**config.mk**
```make
export PLATFORM = ihp-sg13g2
export DESIGN_NAME = dmem_rf_sequencer
export DESIGN_NICKNAME = d
export VERILOG_FILES = /design/src/rtl/dmem_rf_sequencer_pkg.sv /design/src/rtl/dmem_rf_sequencer_burst_addr_gen.sv /design/src/rtl/dmem_rf_sequencer.sv
export SDC_FILE = /design/constraint.sdc
export NUM_CORES = 1
export LEC_CHECK = 0
export ABC_CLOCK_PERIOD_IN_PS = 3300
export BUFFER_PORTS_ARGS = -buffer_cell sg13g2_buf_2
export CORE_MARGIN = 20
export CORE_UTILIZATION = 60
export DETAILED_ROUTE_END_ITERATION = 10
export GPL_TIMING_DRIVEN = 0
export PLACE_DENSITY = 0.85
export SYNTH_ARGS = -nofsm -noshare
export SYNTH_HDL_FRONTEND = slang
export SYNTH_HIERARCHICAL = 1
export SYNTH_SLANG_ARGS = --single-unit
export TNS_END_PERCENT = 5
```
**constraint.sdc**
```tcl
create_clock -name clk -period 3.3 [get_ports clk]
set_input_delay 0.165 -clock clk [delete_from_list [all_inputs] [get_ports clk]]
set_output_delay 0.165 -clock clk [all_outputs]
set_load 0.02 [all_outputs]
```
**src/rtl/dmem_rf_sequencer_pkg.sv**
```systemverilog
// Shared types and default widths for the data-memory / register-file sequencer.
package dmem_seq_pkg;

   localparam int unsigned AW_DEF = 8;
   localparam int unsigned RW_DEF = 4;

   typedef enum logic {
      OP_LOAD  = 1'b0,
      OP_STORE = 1'b1
   } op_e;

   typedef enum logic [2:0] {
      StIdle,
      StStBeat,
      StLdAddr,
      StLdWait,
      StLdWb,
      StFinish
   } state_e;

endpackage

```
**src/rtl/dmem_rf_sequencer_burst_addr_gen.sv**
```systemverilog
// Beat counter and base registers; addresses are presented for the beat about to be registered.
module burst_addr_gen #(
   parameter int unsigned AW = 8,
   parameter int unsigned RW = 4
) (
   input  logic          clk,
   input  logic          reset,
   input  logic          i_load,
   input  logic          i_adv,
   input  logic [AW-1:0] i_d_base,
   input  logic [RW-1:0] i_rf_base,
   input  logic [3:0]    i_len,
   output logic [AW-1:0] o_d_addr,
   output logic [RW-1:0] o_rf_addr,
   output logic          o_last
);

   logic [AW-1:0] r_d_base;
   logic [RW-1:0] r_rf_base;
   logic [3:0]    r_len;
   logic [3:0]    r_idx;
   logic [3:0]    w_idx_nxt;
   logic [AW-1:0] w_d_base;
   logic [RW-1:0] w_rf_base;

   always_comb begin
      w_idx_nxt = r_idx;
      if (i_load) begin
         w_idx_nxt = '0;
      end else if (i_adv) begin
         w_idx_nxt = r_idx + 4'd1;
      end
   end

   // On acceptance the bases bypass their registers so the first beat is ready at once.
   assign w_d_base  = i_load ? i_d_base : r_d_base;
   assign w_rf_base = i_load ? i_rf_base : r_rf_base;
   assign o_d_addr  = w_d_base + AW'(w_idx_nxt);
   assign o_rf_addr = w_rf_base + RW'(w_idx_nxt);
   assign o_last    = (r_idx == r_len);

   always_ff @(posedge clk) begin
      if (reset) begin
         r_d_base  <= '0;
         r_rf_base <= '0;
         r_len     <= '0;
         r_idx     <= '0;
      end else begin
         if (i_load) begin
            r_d_base  <= i_d_base;
            r_rf_base <= i_rf_base;
            r_len     <= i_len;
         end
         r_idx <= w_idx_nxt;
      end
   end

endmodule

```
**src/rtl/dmem_rf_sequencer.sv**
```systemverilog
// Burst sequencer driving data-memory and register-file control pins; all outputs registered.
module dmem_rf_sequencer
   import dmem_seq_pkg::*;
#(
   parameter int unsigned RD_LAT = 1,
   parameter int unsigned AW     = AW_DEF,
   parameter int unsigned RW     = RW_DEF
) (
   input  logic          clk,
   input  logic          reset,
   input  logic          cmd_valid,
   output logic          cmd_ready,
   input  logic          cmd_op,
   input  logic [AW-1:0] cmd_d_addr,
   input  logic [RW-1:0] cmd_rf_addr,
   input  logic [3:0]    cmd_len,
   output logic [AW-1:0] D_addr,
   output logic          D_W_en,
   output logic          RF_W_en,
   output logic [RW-1:0] RF_W_addr,
   output logic [RW-1:0] RF_Ra_addr,
   output logic          busy,
   output logic          done
);

   localparam int unsigned WaitMax  = (RD_LAT > 1) ? RD_LAT - 2 : 0;
   localparam logic [1:0]  WaitLast = 2'(WaitMax);

   state_e        r_state;
   logic [1:0]    r_wait;
   logic          r_ready;
   logic [AW-1:0] r_d_addr;
   logic          r_d_we;
   logic          r_rf_we;
   logic [RW-1:0] r_rf_wa;
   logic [RW-1:0] r_rf_ra;
   logic          r_busy;
   logic          r_done;

   logic          w_accept;
   logic          w_adv;
   logic          w_last;
   logic [AW-1:0] w_d_addr;
   logic [RW-1:0] w_rf_addr;

   assign w_accept = (r_state == StIdle) && cmd_valid && r_ready;
   assign w_adv    = ((r_state == StStBeat) || (r_state == StLdWb)) && !w_last;

   burst_addr_gen #(
      .AW(AW),
      .RW(RW)
   ) u_addr_gen (
      .clk      (clk),
      .reset    (reset),
      .i_load   (w_accept),
      .i_adv    (w_adv),
      .i_d_base (cmd_d_addr),
      .i_rf_base(cmd_rf_addr),
      .i_len    (cmd_len),
      .o_d_addr (w_d_addr),
      .o_rf_addr(w_rf_addr),
      .o_last   (w_last)
   );

   // Output registers are loaded with the values belonging to the state being entered.
   always_ff @(posedge clk) begin
      if (reset) begin
         r_state  <= StIdle;
         r_wait   <= '0;
         r_ready  <= 1'b0;
         r_d_addr <= '0;
         r_d_we   <= 1'b0;
         r_rf_we  <= 1'b0;
         r_rf_wa  <= '0;
         r_rf_ra  <= '0;
         r_busy   <= 1'b0;
         r_done   <= 1'b0;
      end else begin
         r_done  <= 1'b0;
         r_d_we  <= 1'b0;
         r_rf_we <= 1'b0;
         unique case (r_state)
            StIdle: begin
               r_ready <= 1'b1;
               if (w_accept) begin
                  r_ready  <= 1'b0;
                  r_busy   <= 1'b1;
                  r_d_addr <= w_d_addr;
                  if (op_e'(cmd_op) == OP_STORE) begin
                     r_state <= StStBeat;
                     r_d_we  <= 1'b1;
                     r_rf_ra <= w_rf_addr;
                  end else begin
                     r_state <= StLdAddr;
                  end
               end
            end
            StStBeat: begin
               if (w_last) begin
                  r_state  <= StFinish;
                  r_done   <= 1'b1;
                  r_d_addr <= '0;
                  r_rf_ra  <= '0;
               end else begin
                  r_d_we   <= 1'b1;
                  r_d_addr <= w_d_addr;
                  r_rf_ra  <= w_rf_addr;
               end
            end
            StLdAddr: begin
               if (RD_LAT > 1) begin
                  r_state <= StLdWait;
                  r_wait  <= '0;
               end else begin
                  r_state <= StLdWb;
                  r_rf_we <= 1'b1;
                  r_rf_wa <= w_rf_addr;
               end
            end
            StLdWait: begin
               if (r_wait == WaitLast) begin
                  r_state <= StLdWb;
                  r_rf_we <= 1'b1;
                  r_rf_wa <= w_rf_addr;
               end else begin
                  r_wait <= r_wait + 2'd1;
               end
            end
            StLdWb: begin
               r_rf_wa <= '0;
               if (w_last) begin
                  r_state  <= StFinish;
                  r_done   <= 1'b1;
                  r_d_addr <= '0;
               end else begin
                  r_state  <= StLdAddr;
                  r_d_addr <= w_d_addr;
               end
            end
            StFinish: begin
               r_state <= StIdle;
               r_busy  <= 1'b0;
               r_ready <= 1'b1;
            end
            default: r_state <= StIdle;
         endcase
      end
   end

   assign cmd_ready  = r_ready;
   assign D_addr     = r_d_addr;
   assign D_W_en     = r_d_we;
   assign RF_W_en    = r_rf_we;
   assign RF_W_addr  = r_rf_wa;
   assign RF_Ra_addr = r_rf_ra;
   assign busy       = r_busy;
   assign done       = r_done;

endmodule

```
==> summary.txt, run 1 <==
GRT
  – Initial antenna violation count: 0
  – Total Routing Usage GR: 7.30%
  – First-pass GRT wire length: 13.3 mm
  – Vias in the first global route: 2178
  – Largest net degree at the start of global routing: 9
  – Total gr overflow: 0

Floorplan
  – DIE WIDTH: 129 um
  – Core Region: 7340 sq um
  – Die Y: 129 um
  – N_taps: 0
  – Boundary Pins: 41
  – Row count: 22
  – Starting Density: 64.1%
  – Die area: 16500 sq um

Logic synthesis
  – Synth warnings: 4
  – Post-synth top area share: 47.9%
  – Cell accounting for the most synthesized area: dfrbpq_1
  – Ys flop type: dfrbpq_1
  – Yosys reg bits: 46
  – Distinct cells, synth: 31
  – Most frequent cell after synthesis: dfrbpq_1
  – Post-Syn Instances: 287
  – Syn Std Cell Area: 4700 sq um
  – Mapped Avg Cell Area: 16.4 sq um
  – Synth area leaders: dfrbpq_1 48%, a21oi_1 5.4%, nand2_1 4.6%
  – Top cells by count, synth: 46 x dfrbpq_1, 30 x nand2_1, 28 x a21oi_1
  – Sequential area share after synthesis: 47.9%

CTS
  – # clock sinks: 46
  – Clock-pin transition on the worst setup and hold timing paths: 0.05 ns
  – Post-CTS Setup Bufs: 0
  – Root buf cell: buf_4
  – Worst-Skew Late Latency: 0.23 ns
  – Num CTS Buffers: 9
  – CTS tree: built
  – Clock Path Buffers: 2
  – H-Tree Level Count: 3
  – Post-CTS Hold Buffers: 0
  – PostCTS Resize Cnt: 0

Route
  – Detailed-route via count: 2183
  – 1st-pass router iterations: 5
  – Final WL: 8.40 mm
  – Drt via density: 5.55
  – Detailed Route Iter0 Violations: 136
  – DRT Metal2 WL: 4.43 mm
  – Detailed-route wire length per cell: 21.4 um
  – Routed Antenna Nets: 0
  – # DRC: 0
  – Routed wl Metal3: 3.53 mm
  – Metal4 Wirelength: 436 um

Setup path
  – Worst-path cell chain: buf_16 > buf_1 > xor2_1 > nor4_1 > nor3_1 > and3_2 > nor2_1 > nand3_1 > a221oi_1 > nand3_1 > xnor2_1 > nand3_1 > a21oi_1
  – Reg2Reg Setup Slack: 0.46 ns
  – Top Family by Delay on Critical Path: simple AND/OR/NAND/NOR gates
  – Required @ worst endpoint: 3.40 ns
  – Crit-path max cell delay: 0.53 ns
  – CP Capture Type: register
  – Crit path kind: register to register
  – CP startpoint kind: register
  – CP dominant cell by count: nand3_1
  – Buf/Inv on CP: 2
  – Largest fanout on the critical path: 8
  – Critical path arrival: 2.94 ns
  – Crit-path slowest cell: nor4_1

Timing
  – Setup tns final: 0 ns
  – Max-fanout violation count: 0
  – Slew Limit Fails: 0
  – Ratio of final minimum period to clock period: 86.2%
  – Final setup vio count: 0
  – Relative slew slack: 75.3%
  – Fmax: 0.352 GHz
  – RSZ-0062 raised after global routing: no
  – Post-layout min period: 2.84 ns
  – Worst Tran Pin Value: 0.619 ns
  – Fin Hold WS: 0.0837 ns
  – Fin Clk Skew: 0.00696 ns
  – Hold Fails Final Rpt: 0

Power and ir drop
  – PwrDens: 242 nW/um^2
  – Total Power: 1.36 mW
  – Pleak: 132 nW
  – IR drop worst, VDD: 0.00213 V

Final layout
  – Fraction of layout cells with a size suffix above 1: 16.3%
  – Core Util, Final: 76.3%
  – Non-Filler Instances: 393
  – Fillcell total: 359
  – Final nets: 413
  – Ant diodes: 0
  – Layout area overhead: 19.2%

Placed design
  – RePlAce Congestion: 0.492
  – Detailed placement HPWL: 6.79 mm
  – Port buffer count: 39
  – Placed cells: 382

Min path
  – Hold WC Path Type: primary input to register

Job
  – Max-cap violations: 0

Outcome
  – Status: finished clean
[logic make-up after synthesis]
kind of cell | count (synthesis) | share of synthesized area [%]
buffers and inverters | 21 | 4.32
multiplexers | 14 | 5.59
XOR/XNOR | 24 | 7.40
AO/OA/AOI/OAI | 52 | 10.8
other | 2 | 0.309
AND/OR/NAND/NOR | 128 | 23.7
flip-flops | 46 | 47.9
[cell usage in the layout (no fill, tap or decap), types with 15 or more instances in the layout]
cell,Yosys,layout
dfrbpq_1,46,46
tiehi,2,46
nor2b_1,15,15
buf_2,4,43
nand3_1,19,19
buf_1,9,21
nor2_1,21,21
o21ai_1,15,15
a21oi_1,28,28
nand2_1,30,30
[where the power goes]
group          internal [mW]  total [mW]  switching [mW]
clock network          0.102       0.221           0.119
registers              0.818       0.836          0.0182
logic                  0.130       0.301           0.171
total                   1.05        1.36           0.308
[worst paths after layout]
| check | startpoint | endpoint | cells after the start |
|---|---|---|---|
| worst max-delay path | u_addr_gen/r_idx[1]$_SDFF_PP0_ | D_addr[5]$_SDFFE_PP0P_ | 13 |
| worst max register to register | u_addr_gen/r_idx[1]$_SDFF_PP0_ | D_addr[5]$_SDFFE_PP0P_ | 13 |
| worst min register to register | RF_Ra_addr[3]$_SDFFE_PP0P_ | RF_Ra_addr[3]$_SDFFE_PP0P_ | 2 |
| worst min-delay path | reset | done$_SDFF_PP0_ | 2 |
[worst reg2reg max path: stages, from the launching register on]
cell	delay (ns)
dfrbpq_1	0.22
buf_16	0.09
buf_1	0.17
xor2_1	0.11
nor4_1	0.53
nor3_1	0.34
and3_2	0.19
nor2_1	0.10
nand3_1	0.21
a221oi_1	0.30
nand3_1	0.19
xnor2_1	0.10
nand3_1	0.09
a21oi_1	0.09
[registers in the layout, summed over array words and instances, names as in the netlist]
signal,flops
cmd_ready,1
done,1
RF_W_en,1
busy,1
u_addr_gen/r_idx,4
u_addr_gen/r_len,4
RF_Ra_addr,4
D_W_en,1
D_addr,8
u_addr_gen/r_d_base,8
r_state,3
RF_W_addr,4
r_wait,2
u_addr_gen/r_rf_base,4
[metrics by stage]
step | setup WS [ns] | instance area (sq um)
after floorplan | 1.19 | 5020
after global placement | 0.694 | 5380
after detailed placement | 0.438 | 5460
after CTS | 0.423 | 5610
after global routing | 0.108 | 5610
final | 0.455 | 5610
[routing by layer]
layer | part of all wire, % | GRT usage (%) | vias to the layer above
Metal2 | 53 | 19.4 | 926
Metal3 | 42 | 10.8 | 86
Metal1 | - | - | 1171
Metal5 | 0 | 0 | -
Metal4 | 5.2 | 0 | 0
[final cells by class]
cell class	instances	area, sq um	share of cell area (%)
inverter	6	32.7	0.583
clock buffer	9	131	2.33
multi-input combinational	218	2230	39.8
timing repair buffer	51	441	7.86
buffer	15	171	3.04
sequential	46	2250	40.2
tie	46	334	5.95
clock inverter	2	10.9	0.194
Note: power is estimated with default switching activity, not from simulation.
==> run 2: changes to the inputs <==
Settings changed: CTS_BUF_LIST from default to sg13g2_buf_8.
==> summary.txt, run 2 (synthesized netlist as in run 1, its figures left out) <==
Outcome
  – Status: finished clean

Placed design
  – Detailed placement HPWL: 6.79 mm
  – RePlAce Congestion: 0.492
  – Port buffer count: 39
  – Dpl cell area: 5460 sq um

Final layout
  – Ant diodes: 0
  – Final nets: 413
  – Fillcell total: 347
  – Cell area after layout: 5690 sq um
  – Fraction of layout cells with a size suffix above 1: 16.3%
  – Layout area overhead: 20.9%
  – Core Util, Final: 77.4%
  – Most frequent cells in the layout: 46 x dfrbpq_1, 46 x tiehi, 43 x buf_2

Power and ir drop
  – PwrDens: 260 nW/um^2
  – IR drop worst, VDD: 0.00129 V
  – Pleak: 132 nW
  – Total Power: 1.48 mW

Setup path
  – R2R cell count: 13
  – Crit-path max cell delay: 0.53 ns
  – Top Family by Delay on Critical Path: simple AND/OR/NAND/NOR gates
  – Reg2Reg Setup Slack: 0.40 ns
  – Reg-to-reg startpoint: u_addr_gen/r_idx[1]$_SDFF_PP0_
  – CP startpoint kind: register
  – Crit-path slowest cell: nor4_1
  – Required @ worst endpoint: 3.34 ns
  – Worst path depth: 13
  – CP endpoint: D_addr[7]$_SDFFE_PP0P_
  – Worst-path cell chain: buf_16 > buf_1 > xor2_1 > nor4_1 > nor3_1 > and3_2 > nor2_1 > nand3_1 > a221oi_1 > nand4_1 > xnor2_1 > nand3_1 > a21oi_1
  – Critical path arrival: 2.94 ns
  – Reg-to-Reg End: D_addr[7]$_SDFFE_PP0P_
  – CP dominant cell by count: nand3_1
  – Largest fanout on the critical path: 8
  – Crit path kind: register to register
  – Buf/Inv on CP: 2
  – CP Capture Type: register
  – CP startpoint: u_addr_gen/r_idx[1]$_SDFF_PP0_

Floorplan
  – Boundary Pins: 41
  – Die Y: 129 um
  – Core Region: 7340 sq um
  – N_taps: 0
  – DIE WIDTH: 129 um
  – Die area: 16500 sq um
  – Row count: 22
  – Starting Density: 64.1%

GRT
  – Total gr overflow: 0
  – Initial antenna violation count: 0
  – Largest net degree at the start of global routing: 9
  – Total Routing Usage GR: 7.39%
  – First-pass GRT wire length: 13.4 mm
  – Vias in the first global route: 2206

CTS
  – # clock sinks: 46
  – Worst-Skew Late Latency: 0.17 ns
  – Root buf cell: buf_8
  – H-Tree Level Count: 3
  – Post-CTS Hold Buffers: 0
  – PostCTS Resize Cnt: 0
  – Clock Path Buffers: 2
  – Num CTS Buffers: 9
  – CTS tree: built
  – Clock-pin transition on the worst setup and hold timing paths: 0.03 ns
  – Post-CTS Setup Bufs: 0

Timing
  – Ratio of final minimum period to clock period: 87.8%
  – Post-layout min period: 2.90 ns
  – Final setup vio count: 0
  – Setup tns final: 0 ns
  – Fin Clk Skew: 0.00349 ns
  – Slew Limit Fails: 0
  – Hold Fails Final Rpt: 0
  – Relative slew slack: 75.4%
  – Max-fanout violation count: 0
  – Worst Tran Pin Value: 0.617 ns
  – RSZ-0062 raised after global routing: no
  – Fmax: 0.345 GHz

Min path
  – Hold WC Path Type: primary input to register

Route
  – 1st-pass router iterations: 4
  – Detailed Route Iter0 Violations: 106
  – Detailed-route via count: 2189
  – Final WL: 8.47 mm
  – Detailed-route wire length per cell: 21.6 um
  – Routed Antenna Nets: 0
  – # DRC: 0
  – Drt via density: 5.57

Job
  – Max-cap violations: 0
==> run 2: metal layers <==
metal | GRT usage (%) | wire, um | vias up
Metal4 | 0 | 265 | 2
Metal1 | - | - | 1168
Metal5 | 0 | 19 | -
Metal3 | 10.9 | 3540 | 61
Metal2 | 19.7 | 4650 | 958
==> run 2: cell type report <==
cell class	instances	area [sq um]	area share [%]
Multi-Input combinational cell	218	2230	39.3
Clock inverter	2	10.9	0.191
Clock buffer	9	212	3.73
Sequential cell	46	2250	39.6
Timing Repair Buffer	51	441	7.75
Inverter	6	32.7	0.574
Tie cell	46	334	5.87
Buffer	15	171	3.00
==> run 2: worst min-delay path by stage <==
| stage | from | endpoint | slack (ns) | cells past startpoint |
|---|---|---|---|---|
| floorplan | cmd_len[3] | u_addr_gen/r_len[3]$_SDFFE_PP0P_ | 0.27 | 2 |
| detailed placement | D_addr[2]$_SDFFE_PP0P_ | D_addr[2]$_SDFFE_PP0P_ | 0.29 | 2 |
| CTS | reset | done$_SDFF_PP0_ | 0.14 | 2 |
| finish | reset | done$_SDFF_PP0_ | 0.15 | 2 |
| global route | reset | u_addr_gen/r_d_base[7]$_SDFF_PP0_ | 0.15 | 2 |
| global placement | RF_Ra_addr[2]$_SDFFE_PP0P_ | RF_Ra_addr[2]$_SDFFE_PP0P_ | 0.28 | 2 |
==> run 2: through the flow <==
stage          setup slack, ns  instances  hold slack, ns
2_1_floorplan             1.19        331           0.271
3_3_place_gp             0.694        370           0.283
3_5_place_dp             0.438        382           0.287
4_1_cts                  0.426        393           0.136
5_1_grt                  0.110        393           0.147
6_report                 0.402        393           0.147
==> run 2: power by group <==
| part | switching (mW) | internal, mW | total, mW |
|---|---|---|---|
| logic | 0.171 | 0.130 | 0.301 |
| registers | 0.0183 | 0.821 | 0.839 |
| clock network | 0.136 | 0.202 | 0.338 |
==> run 2: worst register-to-register path, stage delays in order (launching register included) <==
cell,delay [ns]
dfrbpq_1,0.21
buf_16,0.09
buf_1,0.17
xor2_1,0.11
nor4_1,0.53
nor3_1,0.34
and3_2,0.19
nor2_1,0.10
nand3_1,0.23
a221oi_1,0.31
nand4_1,0.19
xnor2_1,0.11
nand3_1,0.08
a21oi_1,0.09
